<file path="src/rtl/k_counter_filter.sv">
// Random-walk K-counter loop filter for the all-digital PLL: turns dn_up sense
// into spaced, mutually exclusive one-cycle inc/dec requests for the DCO.
module k_counter_filter #(
  parameter int unsigned K_MAX   = 8,
  parameter int unsigned MIN_GAP = 2
) (
  input  logic             clk,
  input  logic             reset,
  input  logic             en,
  input  logic             dn_up,
  input  logic [3:0]       k_sel,
  output logic             inc,
  output logic             dec,
  output logic             ovf,
  output logic [K_MAX-1:0] up_cnt,
  output logic [K_MAX-1:0] dn_cnt
);

  localparam int unsigned   GW       = (MIN_GAP > 1) ? $clog2(MIN_GAP) : 1;
  localparam logic [GW-1:0] GAP_LOAD = GW'(MIN_GAP - 1);
  localparam logic [3:0]    K_MAX4   = 4'(K_MAX);

  logic [3:0]       k_q, k_d, k_clamp;
  logic [K_MAX-1:0] up_q, up_d, dn_q, dn_d, mask;
  logic [GW-1:0]    gap_q, gap_d;
  logic             inc_q, inc_d, dec_q, dec_d, ovf_q, ovf_d;
  logic             pinc_q, pinc_d, pdec_q, pdec_d;
  logic             carry, borrow;

  always_comb begin
    k_clamp = k_sel;
    if (k_sel == 4'd0) begin
      k_clamp = 4'd1;
    end else if (k_sel > K_MAX4) begin
      k_clamp = K_MAX4;
    end
  end

  assign mask = ~({K_MAX{1'b1}} << k_q);

  always_comb begin
    k_d    = k_q;
    up_d   = up_q;
    dn_d   = dn_q;
    carry  = 1'b0;
    borrow = 1'b0;
    if (!en) begin
      k_d = k_clamp;
      if (k_clamp != k_q) begin
        up_d = '0;
        dn_d = '0;
      end
    end else if (!dn_up) begin
      carry = (up_q == mask);
      up_d  = carry ? '0 : up_q + K_MAX'(1);
    end else begin
      borrow = (dn_q == mask);
      dn_d   = borrow ? '0 : dn_q + K_MAX'(1);
    end
  end

  always_comb begin
    inc_d  = 1'b0;
    dec_d  = 1'b0;
    pinc_d = pinc_q;
    pdec_d = pdec_q;
    ovf_d  = ovf_q;
    gap_d  = (gap_q != '0) ? gap_q - GW'(1) : gap_q;
    // An opposite-direction event annihilates a pending pulse, even when the gap is free.
    if (borrow && pinc_q) begin
      pinc_d = 1'b0;
    end else if (carry && pdec_q) begin
      pdec_d = 1'b0;
    end else if (gap_q == '0) begin
      if (pinc_q) begin
        inc_d  = 1'b1;
        gap_d  = GAP_LOAD;
        pinc_d = carry;
      end else if (pdec_q) begin
        dec_d  = 1'b1;
        gap_d  = GAP_LOAD;
        pdec_d = borrow;
      end else if (carry) begin
        inc_d = 1'b1;
        gap_d = GAP_LOAD;
      end else if (borrow) begin
        dec_d = 1'b1;
        gap_d = GAP_LOAD;
      end
    end else begin
      if (carry) begin
        if (pinc_q) ovf_d = 1'b1;
        else        pinc_d = 1'b1;
      end
      if (borrow) begin
        if (pdec_q) ovf_d = 1'b1;
        else        pdec_d = 1'b1;
      end
    end
  end

  always_ff @(posedge clk or posedge reset) begin
    if (reset) begin
      k_q    <= K_MAX4;
      up_q   <= '0;
      dn_q   <= '0;
      gap_q  <= '0;
      inc_q  <= 1'b0;
      dec_q  <= 1'b0;
      ovf_q  <= 1'b0;
      pinc_q <= 1'b0;
      pdec_q <= 1'b0;
    end else begin
      k_q    <= k_d;
      up_q   <= up_d;
      dn_q   <= dn_d;
      gap_q  <= gap_d;
      inc_q  <= inc_d;
      dec_q  <= dec_d;
      ovf_q  <= ovf_d;
      pinc_q <= pinc_d;
      pdec_q <= pdec_d;
    end
  end

  assign inc    = inc_q;
  assign dec    = dec_q;
  assign ovf    = ovf_q;
  assign up_cnt = up_q;
  assign dn_cnt = dn_q;

endmodule

</file>
<file path="config.mk">
export PLATFORM = ihp-sg13g2
export DESIGN_NAME = k_counter_filter
export DESIGN_NICKNAME = d
export VERILOG_FILES = /design/src/rtl/k_counter_filter.sv
export SDC_FILE = /design/constraint.sdc
export NUM_CORES = 1
export LEC_CHECK = 0
export BUFFER_PORTS_ARGS = -buffer_cell sg13g2_buf_2
export CELL_PAD_IN_SITES_DETAIL_PLACEMENT = 1
export CELL_PAD_IN_SITES_GLOBAL_PLACEMENT = 1
export CORE_MARGIN = 24
export CORE_UTILIZATION = 36
export DETAILED_ROUTE_END_ITERATION = 6
export GPL_TIMING_DRIVEN = 0
export PLACE_DENSITY_LB_ADDON = 0.1
export RECOVER_POWER = 25
export SLEW_MARGIN = 20
export SYNTH_ARGS = -nofsm -noshare
export SYNTH_HDL_FRONTEND = slang
export SYNTH_SLANG_ARGS = --single-unit
</file>
<file path="constraint.sdc">
create_clock -name clk -period 3.68 [get_ports clk]
set_input_delay 0.184 -clock clk [delete_from_list [all_inputs] [get_ports clk]]
set_output_delay 0.184 -clock clk [all_outputs]
set_load 0.005 [all_outputs]
</file>
**Word-level counts from Yosys, hierarchy flattened**

Index checks and enable logic that the tools add are counted.

- Logic and storage cells: 83
- Output and inout port bits: 19
- Flip-flop bits (word level): 26

- Shift operators: 1
- Muxes and demuxes: 48
- Equality and inequality tests: 9
- Reductions and logical operators: 9
- $lt $le $gt $ge: 1
- $add $sub $neg: 3
- Bitwise operators: 3

Operators with widths:

| operator | number |
|---|---|
| 8-bit 2-to-1 mux | 7 |
| 1-bit 2-to-1 mux | 39 |
| 8-bit by 1-bit adder with 8-bit output, second input constant | 2 |
| 8-bit equality test | 2 |
| 4-bit 2-to-1 mux | 2 |
| 8-bit inverter | 1 |
| 8-bit by 4-bit << shifter with 8-bit output, first input constant | 1 |
| 3-bit by 1-bit inequality test with 1-bit output, second input constant | 2 |
| 2-bit AND reduction | 3 |
| 3-bit AND reduction | 2 |
| 4-bit greater-than comparator, second input constant | 1 |
| 4-bit zero test | 1 |
| 2-bit inequality test, second input constant | 2 |
| 4-bit inequality test | 1 |
| 3-bit by 2-bit inequality test with 1-bit output, second input constant | 1 |
| 1-bit logical AND | 2 |
| 2-bit by 1-bit inequality test with 1-bit output, second input constant | 1 |
| 1-bit inverter | 2 |
| 2-bit nonzero test | 1 |
| 1-bit subtractor, second input constant | 1 |

**Longest topological paths before layout**

Gate-level depths: netlist of the first run.

- Depth after elaboration: 12
- Depth in mapped cells: 9

**Least setup slack after synthesis of the first run**

No wires, ideal clock.

- Path type: register to register
- From: register k_q[1]
- To: register gap_q
- Stages on the path, launching flop included: 9
- Arrival: 1110 ps
- Library setup time: 134 ps
- Path slack: 2436 ps
- Path buffers: 1
- Cells stage by stage: dfrbpq_1 -> buf_8 -> or2_2 -> o21ai_1 -> a22oi_1 -> nor3_2 -> nand4_1 -> and3_1 -> nor4_2

- Longest elaborated chain between the ends: 12
- Elaborated cells between the ends (all ways): 17
- Those cells by class: eq/ne (2); shift (1); mux (11); bitwise (1); reduce/logical (2)

RTL lines:

| item | line | source |
|---|---|---|
| from (decl) | 23 | `logic [3:0] k_q, k_d, k_clamp;` |
| from (signal assigned) | 114 | `k_q <= k_d;` |
| 8-bit by 4-bit << shifter with 8-bit output * | 39 | `assign mask = ~({K_MAX{1'b1}} << k_q);` |
| 8-bit inverter * | 39 |  |
| 8-bit equality test | 57 | `borrow = (dn_q == mask);` |
| 1-bit 2-to-1 mux | 53 | `end else if (!dn_up) begin` |
| 1-bit 2-to-1 mux | 47 | `if (!en) begin` |
| 1-bit 2-to-1 mux | 86 | `end else if (borrow) begin` |
| 1-bit 2-to-1 mux | 83 | `end else if (carry) begin` |
| 1-bit 2-to-1 mux | 79 | `end else if (pdec_q) begin` |
| 1-bit 2-to-1 mux | 75 | `if (pinc_q) begin` |
| 1-bit 2-to-1 mux | 74 | `end else if (gap_q == '0) begin` |
| 1-bit 2-to-1 mux | 72 | `end else if (carry && pdec_q) begin` |
| 1-bit 2-to-1 mux * | 70 | `if (borrow && pinc_q) begin` |
| net gap_d | 25 | `logic [GW-1:0] gap_q, gap_d;` |
| to (signal assigned) | 117 | `gap_q <= gap_d;` |
| to (decl) | 25 |  |

The timed path passes the listed nets; every way through them passes the cells marked *.
A chain may end at the register's enable or synchronous reset.

**Worst setup path after layout of the first run**

- From: register k_q[1]
- To: register up_q[7] (netlist: up_cnt[7])

- Longest elaborated chain between the ends: 6
- Elaborated cells between the ends (all ways): 9
- Those cells by class: eq/ne (2); shift (1); mux (3); bitwise (1); reduce/logical (2)

RTL lines:

| item | line | source |
|---|---|---|
| 8-bit by 4-bit << shifter with 8-bit output | 39 |  |
| 8-bit inverter | 39 |  |
| 8-bit equality test | 54 | `carry = (up_q == mask);` |
| 8-bit 2-to-1 mux | 55 | `up_d = carry ? '0 : up_q + K_MAX'(1);` |
| 8-bit 2-to-1 mux | 53 |  |
| 8-bit 2-to-1 mux | 47 |  |
| to (signal assigned) | 115 | `up_q <= up_d;` |
| to (decl) | 24 | `logic [K_MAX-1:0] up_q, up_d, dn_q, dn_d, mask;` |

Several ways; a longest one is shown, not always the timed one. The select of a mux whose other input is x is not followed.

==> flow_metrics.tcl, run 1 <==
set metrics [dict create \
    die_area_um2 20700 \
    irDropWorstVdd_mv 0.935 \
    p_leak_uw 0.299 \
    hp-start "k_sel[2]" \
    status "finished clean" \
    dp_hpwl_um 5800 \
    syn_avg_cell_area_um2 14.5 \
    die-width_um 144 \
    r2r_start "k_q[1]" \
    final-max-slew-violation-count 0 \
    io_pins 27 \
    via_count 1657 \
    fillers 643 \
    ys_warn_count 1 \
    hold_viol_final 0 \
    period_minus_slack_ps 1680 \
    worst_ep_required_time_ps 3760 \
    reg2reg_slack_ps 2000 \
    routedWlPerCell_um 27.5 \
    crit_arrival_ps 1750 \
    clock-sinks 26 \
    drtAntennaViolNets 0 \
    critical_path.max_fanout 8 \
    clk_latency_ps 200 \
    port_buffers 26 \
    worst_pin_slew_ps 280 \
    die_y_um 144 \
    rsz0062_at_grt "false" \
    r2r_cells 9 \
    maxCapViolCount 0 \
    holdPathStages 3 \
    grt_antenna_before_repair 0 \
    period_share_pct 45.6 \
    worst-setup-path-type "flip-flop to flip-flop" \
    grt_max_degree 9 \
    antenna_cells 0 \
    nets 277 \
    tns_ps 0 \
    dr.pass1.iters 4 \
    start_util_pct 38.1 \
    holdPathEnd "k_q[2]" \
    gr-total-overflow 0 \
    slew_headroom_pct 88.8 \
    cts_resized 0 \
    yosysSeqAreaShare_pct 38.6 \
    fmax_mhz 596 \
    finClkSkew_ps 4.63 \
    end_kind "flip-flop" \
    powerDensity_nw_per_um2 167 \
    grt_pass1_vias 1817 \
    globalplace.congestion 0.492 \
    cts_tree "built" \
    root_buffer "buf_4" \
    syn-cell-area_um2 3300 \
    cts_made_buffers 5 \
    synthToLayoutAreaGrowth_pct 11.4 \
    ys_ff_latch 26 \
    post_cts.repair.setup_buffers 0 \
    finalSetupViolCount 0 \
    clockBufferDepth 2 \
    synthFlopType "dfrbpq_1" \
    route.detailed.drc 0 \
    taps 0 \
    design.core.area_um2 8670 \
    routed_via_density 6.16 \
    fin_util_pct 42.5 \
    hp-class "input pin to flip-flop" \
    grt_pass1_wl_um 12000 \
    syn_nets 235 \
    path_clk_slew_ps 50 \
    num_rows 24 \
    syn-instance-count 227 \
    drt-total-wl_um 7400 \
    drt_iter0_drc 86 \
    ctsHoldBuffers 0 \
    crit_path_start_kind "flip-flop" \
    cts_max_level 2 \
    drive_gt1_share_pct 16.0 \
    rr_endpoint "up_cnt[7]" \
    drv_fanout 0 \
    synth.distinct_cells 36 \
    grt_util_all_layers_pct 5.19 \
]
==> flip-flops by register name, summed over array words and instances, names as in the netlist <==
register,count
dn_cnt,8
up_cnt,8
k_q,4
dec,1
gap_q,1
inc,1
ovf,1
pdec_q,1
pinc_q,1
==> worst max path at each step <==
stage               startpoint         to  depth (start not counted)
global placement      k_sel[1]  up_cnt[7]                          9
CTS                     k_q[1]  up_cnt[7]                         10
detailed placement      k_q[1]  up_cnt[7]                         10
global route            k_q[1]  up_cnt[7]                          9
finish                  k_q[1]  up_cnt[7]                          9
floorplan               k_q[1]      gap_q                          8
==> metrics by stage <==
step | instances | setup slack, ps | area [um2] | total power [uW] | hold slack (ps)
final | 269 | 2000 | 3680 | 614 | 187
after global routing | 269 | 1810 | 3680 | 643 | 192
after CTS | 269 | 2000 | 3690 | 621 | 176
after detailed placement | 262 | 2020 | 3600 | 502 | 300
after global placement | 253 | 2140 | 3540 | 499 | 293
after floorplan | 227 | 2440 | 3300 | 471 | 283
==> kinds of logic (layout without fill, tap and decap cells) <==
logic type | Yosys count | in the layout | share of synthesized area (%)
compound gates | 46 | 46 | 14.3
xor+xnor | 16 | 16 | 7.03
buf+inv | 25 | 67 | 6.81
flops | 26 | 26 | 38.6
mux | 5 | 5 | 2.80
simple gates | 109 | 109 | 30.5
==> report_power, final <==
part	total (uW)	switching, uW	internal [uW]
combinational	95.1	54.0	41.0
clock	117	65.0	52.0
sequential	402	9.20	392
==> synthesized netlist by cell type (2+ instances only) <==
cell type	count	area, um2
o21ai_1	16	145
nor4_1	3	32.7
or2_1	4	36.3
mux2_1	4	72.6
a221oi_1	4	58.1
nand3_1	15	136
nor3_1	6	54.4
nand2b_1	2	18.1
dfrbpq_1	26	1270
nor2_1	23	167
a21o_1	5	63.5
xor2_1	8	116
buf_8	4	94.3
nand4_1	5	54.4
xnor2_1	8	116
nor4_2	2	43.5
inv_1	17	92.5
a21oi_1	15	136
a22oi_1	5	54.2
nand2_2	2	21.8
nor2b_1	5	45.4
and4_1	2	29.0
nand2_1	21	152
nand3b_1	2	25.4
and3_1	5	63.5
and2_1	8	72.6
==> cells in the final DEF (no fill, tap or decap), types with 6 or more instances in the layout <==
cell and instances:
a21oi_1 15, nand2_1 21, dfrbpq_1 26, buf_4 6, inv_1 19, and2_1 8
nor2_1 23, o21ai_1 16, xnor2_1 8, buf_2 23, nand3_1 15, buf_1 14
nor3_1 6, xor2_1 8
==> layer usage <==
layer   vias to the layer above  GRT usage [%]  wire length [um]  share of wire (%)
Metal1                      890              -                 -                  -
Metal2                      751           13.0              4060                 55
Metal3                       14           8.30              3260                 44
Metal4                        2         0.0456                76                1.0
Metal5                        -              0                 1              0.014
==> cell type report <==
type,instances,area (um2),area share [%]
multi-input combinational,176,1800,49.0
sequential,26,1270,34.6
timing repair buffer,35,294,7.99
buffer,7,125,3.40
inverter,18,99.8,2.71
clock buffer,5,72.6,1.97
clock inverter,2,10.9,0.296
==> worst max-delay path, stage by stage, from the launching register on <==
cell and delay [ps]:
dfrbpq_1 270, buf_8 120, buf_1 170, inv_1 110, o21ai_1 60, a21oi_1 100
nor4_2 280, nand3_1 160, a21oi_2 200, o21ai_1 100
Note: power is estimated with default switching activity, not from simulation.
==> run 2: changes to the inputs <==
- clock period: 3.68 -> 1.5 ns (I/O delays scaled with it)
==> run 2 against run 1 <==
- die area unchanged
- core utilization is 3.5 points higher
- clock power rose to 2.5 times the previous value
- largest power group unchanged
- highest routed layer unchanged
==> flow_metrics.tcl, run 2 (same netlist as run 1, synthesis figures left out) <==
set metrics [dict create \
    path_buf_inv 3 \
    finClkSkew_ps 8.69 \
    routedWlPerCell_um 26.9 \
    clockBufferDepth 2 \
    clk_latency_ps 200 \
    dp_hpwl_um 5800 \
    cts_made_buffers 5 \
    crit_arrival_ps 1520 \
    multiInputGateArea_um2 1820 \
    worst_ep_required_time_ps 1570 \
    design.core.area_um2 8670 \
    end_kind "flip-flop" \
    status "finished clean" \
    ctsHoldBuffers 0 \
    fin_area_um2 3990 \
    powerDensity_nw_per_um2 393 \
    num_rows 24 \
    drt-total-wl_um 7790 \
    die_area_um2 20700 \
    grt_util_all_layers_pct 5.30 \
    worst_pin_slew_ps 259 \
    drive_gt1_share_pct 21.7 \
    maxCapViolCount 0 \
    cts_tree "built" \
    dr.pass1.iters 4 \
    critical_path.max_fanout 8 \
    die_y_um 144 \
    period_share_pct 96.5 \
    root_buffer "buf_4" \
    crit_chain "buf_8 > buf_8 > o21ai_1 > a21o_1 > a22oi_1 > nor3_2 > nand4_1 > buf_2 > and3_1 > nor4_2" \
    grt_max_degree 9 \
    route.detailed.drc 0 \
    hp-class "input pin to flip-flop" \
    path_clk_slew_ps 60 \
    final_common_cell "buf_2" \
    grt_antenna_before_repair 0 \
    die-width_um 144 \
    grt_pass1_vias 1856 \
    gr-total-overflow 0 \
    register_area_um2 1280 \
    dpl_cell_area_um2 3600 \
    via_count 1746 \
    drtAntennaViolNets 0 \
    nets 298 \
    cp_top_family "simple AND/OR/NAND/NOR gates" \
    globalplace.congestion 0.492 \
    grt_pass1_wl_um 12200 \
    drt_iter0_drc 107 \
    taps 0 \
    cpMostUsedCell "buf_8" \
    hold_ws_ps 74.6 \
    irDropWorstVdd_mv 2.37 \
    drv_fanout 0 \
    p_leak_uw 0.282 \
    crit_path_start_kind "flip-flop" \
    port_buffers 26 \
    io_pins 27 \
    fmax_mhz 691 \
    finalSetupViolCount 0 \
    period_minus_slack_ps 1450 \
    critPathSlowestCell "dfrbpq_2" \
    fillers 638 \
    clock-sinks 26 \
    fin_util_pct 46.0 \
    slew_headroom_pct 89.7 \
    hold_viol_final 0 \
    routed_via_density 6.02 \
    slowest_delay_ps 200 \
    layout_common_cells "buf_2 (28), nor2_1 (23), buf_1 (23), dfrbpq_1 (23), nand2_1 (20)" \
    start_util_pct 38.1 \
    antenna_cells 0 \
    final-max-slew-violation-count 0 \
    synthToLayoutAreaGrowth_pct 20.7 \
    cts_max_level 2 \
    worst-setup-path-type "flip-flop to flip-flop" \
]
## run 2: report_power, final
group | internal, uW | switching, uW
logic | 141 | 148
clock network | 128 | 166
registers | 965 | 21.2
total | 1230 | 335
## run 2: worst paths after layout
check | start | to | slack (ps) | cells past startpoint
worst max-delay path | k_q[0] | gap_q | 50 | 10
worst min-delay path | k_sel[2] | k_q[2] | 70 | 3
worst max register to register | k_q[0] | gap_q | 50 | 10
worst min register to register | ovf | ovf | 330 | 2
max in group asynchronous | reset | up_cnt[2] | 890 | 4
min in group asynchronous | reset | dn_cnt[6] | 280 | 3
## run 2: tightest hold or removal path, cell delays in order
cell and delay, ps:
buf_2 80, a22oi_1 70, inv_1 30
## run 2: layout make-up
type                       count  share of cell area, %
buffer                         7                   3.14
timing repair buffer          56                   14.4
inverter                      18                   2.64
multi-input combinational    176                   45.7
sequential                    26                   32.1
clock buffer                   5                   1.82
clock inverter                 2                  0.273
## run 2: routing by layer
layer	routed length, um	share of wire (%)	GRT usage (%)	vias to the layer above
Metal2	4370	56	13.4	781
Metal1	-	-	-	932
Metal3	3280	42	8.34	31
Metal5	6	0.077	0	-
Metal4	138	1.8	0.0685	2
## run 2: repair_timing
action,4_1_cts,5_1_grt
setup buffers,9,12
pin swaps,6,11
endpoints found under the setup margin,20,21
resized for setup,8,14
## run 2: stage by stage
stage | power, uW | worst slack (ps) | setup TNS, ps | instances
final | 1570 | 52.7 | 0 | 290
after global routing | 1640 | -25.5 | -76.1 | 290
after detailed placement | 1230 | -155 | -1860 | 262
after CTS | 1540 | 0.537 | 0 | 278
after global placement | 1220 | -5.54 | -5.54 | 253
after floorplan | 1150 | 256 | 0 | 227
==> run 3: changes to the inputs <==
--- a/constraint.sdc
+++ b/constraint.sdc
@@ -3,2 +3,2 @@
 set_output_delay 0.075 -clock clk [all_outputs]
-set_load 0.005 [all_outputs]
+set_load 0.02 [all_outputs]
==> run 3 against run 2 <==
- combinational power is 3% higher
- final area hardly changed
- wire length is 0.10% lower
- highest routed layer unchanged
- worst hold slack better by 0.53 ps
- critical path depth stayed put
- sequential cell count stayed put
- sequential power hardly changed
- die area stayed put
- cell count stayed put
- total power is 0.49% higher
- maximum frequency is 0.89% higher
- clock skew hardly changed
==> flow_metrics.tcl, run 3 (same netlist as run 1, synthesis figures left out) <==
set metrics [dict create \
    tns_ps 0 \
    layout_common_cells "buf_2 (29), nor2_1 (23), dfrbpq_1 (23), buf_1 (22), nand2_1 (20)" \
    globalplace.congestion 0.492 \
    nets 298 \
    rr_endpoint "gap_q" \
    clock-sinks 26 \
    root_buffer "buf_4" \
    finalSetupViolCount 0 \
    powerDensity_nw_per_um2 395 \
    antenna_cells 0 \
    path_clk_slew_ps 60 \
    io_pins 27 \
    hold_viol_final 0 \
    synthToLayoutAreaGrowth_pct 20.8 \
    ctsHoldBuffers 0 \
    p_leak_uw 0.282 \
    startpoint "k_q[0]" \
    gr-total-overflow 0 \
    drv_fanout 0 \
    worst_pin_slew_ps 259 \
    critical_path.max_fanout 8 \
    slew_headroom_pct 89.7 \
    r2r_cells 10 \
    p_total_uw 1580 \
    drive_gt1_share_pct 22.1 \
    period_share_pct 95.6 \
    taps 0 \
    grt_max_degree 9 \
    period_minus_slack_ps 1430 \
    crit_path_end "gap_q" \
    slowest_delay_ps 200 \
    num_rows 24 \
    crit_chain "buf_8 > buf_8 > o21ai_1 > a21o_1 > a22oi_1 > nor3_2 > nand4_1 > buf_2 > and3_1 > nor4_2" \
    crit_arrival_ps 1500 \
    drt-total-wl_um 7780 \
    via_count 1752 \
    drtAntennaViolNets 0 \
    grt_antenna_before_repair 0 \
    fmax_mhz 697 \
    dr.pass1.iters 4 \
    crit_path_start_kind "flip-flop" \
    cts_made_buffers 5 \
    routedWlPerCell_um 26.8 \
    design.core.area_um2 8670 \
    finClkSkew_ps 8.55 \
    die_area_um2 20700 \
    routed_via_density 6.04 \
    hp-class "input pin to flip-flop" \
    route.detailed.drc 0 \
    grt_util_all_layers_pct 5.30 \
    cts_tree "built" \
    start_util_pct 38.1 \
    maxCapViolCount 0 \
    grt_pass1_vias 1856 \
    die_y_um 144 \
    dp_hpwl_um 5800 \
    cpMostUsedCell "buf_8" \
    die-width_um 144 \
    final_common_cell "buf_2" \
    irDropWorstVdd_mv 2.37 \
    clk_latency_ps 200 \
    grt_pass1_wl_um 12200 \
    drt_iter0_drc 105 \
    worst-setup-path-type "flip-flop to flip-flop" \
    critPathSlowestCell "dfrbpq_2" \
    end_kind "flip-flop" \
    worst_ep_required_time_ps 1570 \
    reg2reg_slack_ps 70 \
    port_buffers 26 \
    final-max-slew-violation-count 0 \
    clockBufferDepth 2 \
    status "finished clean" \
    r2r_start "k_q[0]" \
    cts_max_level 2 \
]
-- run 3: routing by layer --
metal | track usage (%) | routed length, um | vias up
Metal1 | - | - | 933
Metal2 | 13.4 | 4330 | 779
Metal3 | 8.34 | 3250 | 36
Metal4 | 0.0685 | 174 | 4
Metal5 | 0 | 16 | -
-- run 3: report_power, final --
group          switching [uW]  internal [uW]
Combinational             155            141
Clock                     165            128
Sequential               21.3            965
Total                     342           1230
-- run 3: critical path, delay by kind of cell (launching register included) --
kind / cells / cell delay, ps
flops: 1 / 200
compound gates: 3 / 370
simple gates: 4 / 450
buf+inv: 3 / 260
-- run 3: worst min-delay path by stage --
stage / start / to / slack, ps / cells past startpoint
after detailed placement: k_sel[2] / k_q[2] / 290 / 3
after global placement: k_sel[2] / k_q[2] / 290 / 3
after global routing: k_sel[2] / k_q[2] / 80 / 3
final: k_sel[2] / k_q[2] / 80 / 3
after CTS: k_sel[2] / k_q[2] / 70 / 3
after floorplan: k_sel[1] / k_q[1] / 190 / 2
-- run 3: per-stage QoR --
| step | utilization, % | worst slack [ps] | hold WS [ps] | instances | area [um2] |
|---|---|---|---|---|---|
| floorplan | - | 252 | 186 | 227 | 3300 |
| global placement | 40.8 | -5.54 | 286 | 253 | 3540 |
| detailed placement | 41.6 | -155 | 287 | 262 | 3600 |
| CTS | 43.8 | 0.537 | 66.7 | 278 | 3800 |
| global route | 46.0 | -25.5 | 83.6 | 290 | 3990 |
| finish | 46.0 | 65.5 | 75.1 | 290 | 3990 |
-- run 3: what timing repair did --
action,CTS,global route
gates resized for setup,8,14
hold endpoints to repair,0,0
pin swaps,6,11
setup endpoints to repair,20,21
setup buffers,9,12
-- run 3: final cells by class --
| type | instances | area (um2) |
|---|---|---|
| plain buffers | 7 | 125 |
| clock buffers | 5 | 72.6 |
| clock inverters | 2 | 10.9 |
| fillers | 637 | 4680 |
| inverters | 18 | 105 |
| multi-input cells | 176 | 1820 |
| flip-flops and latches | 26 | 1280 |
| repair buffers | 56 | 575 |
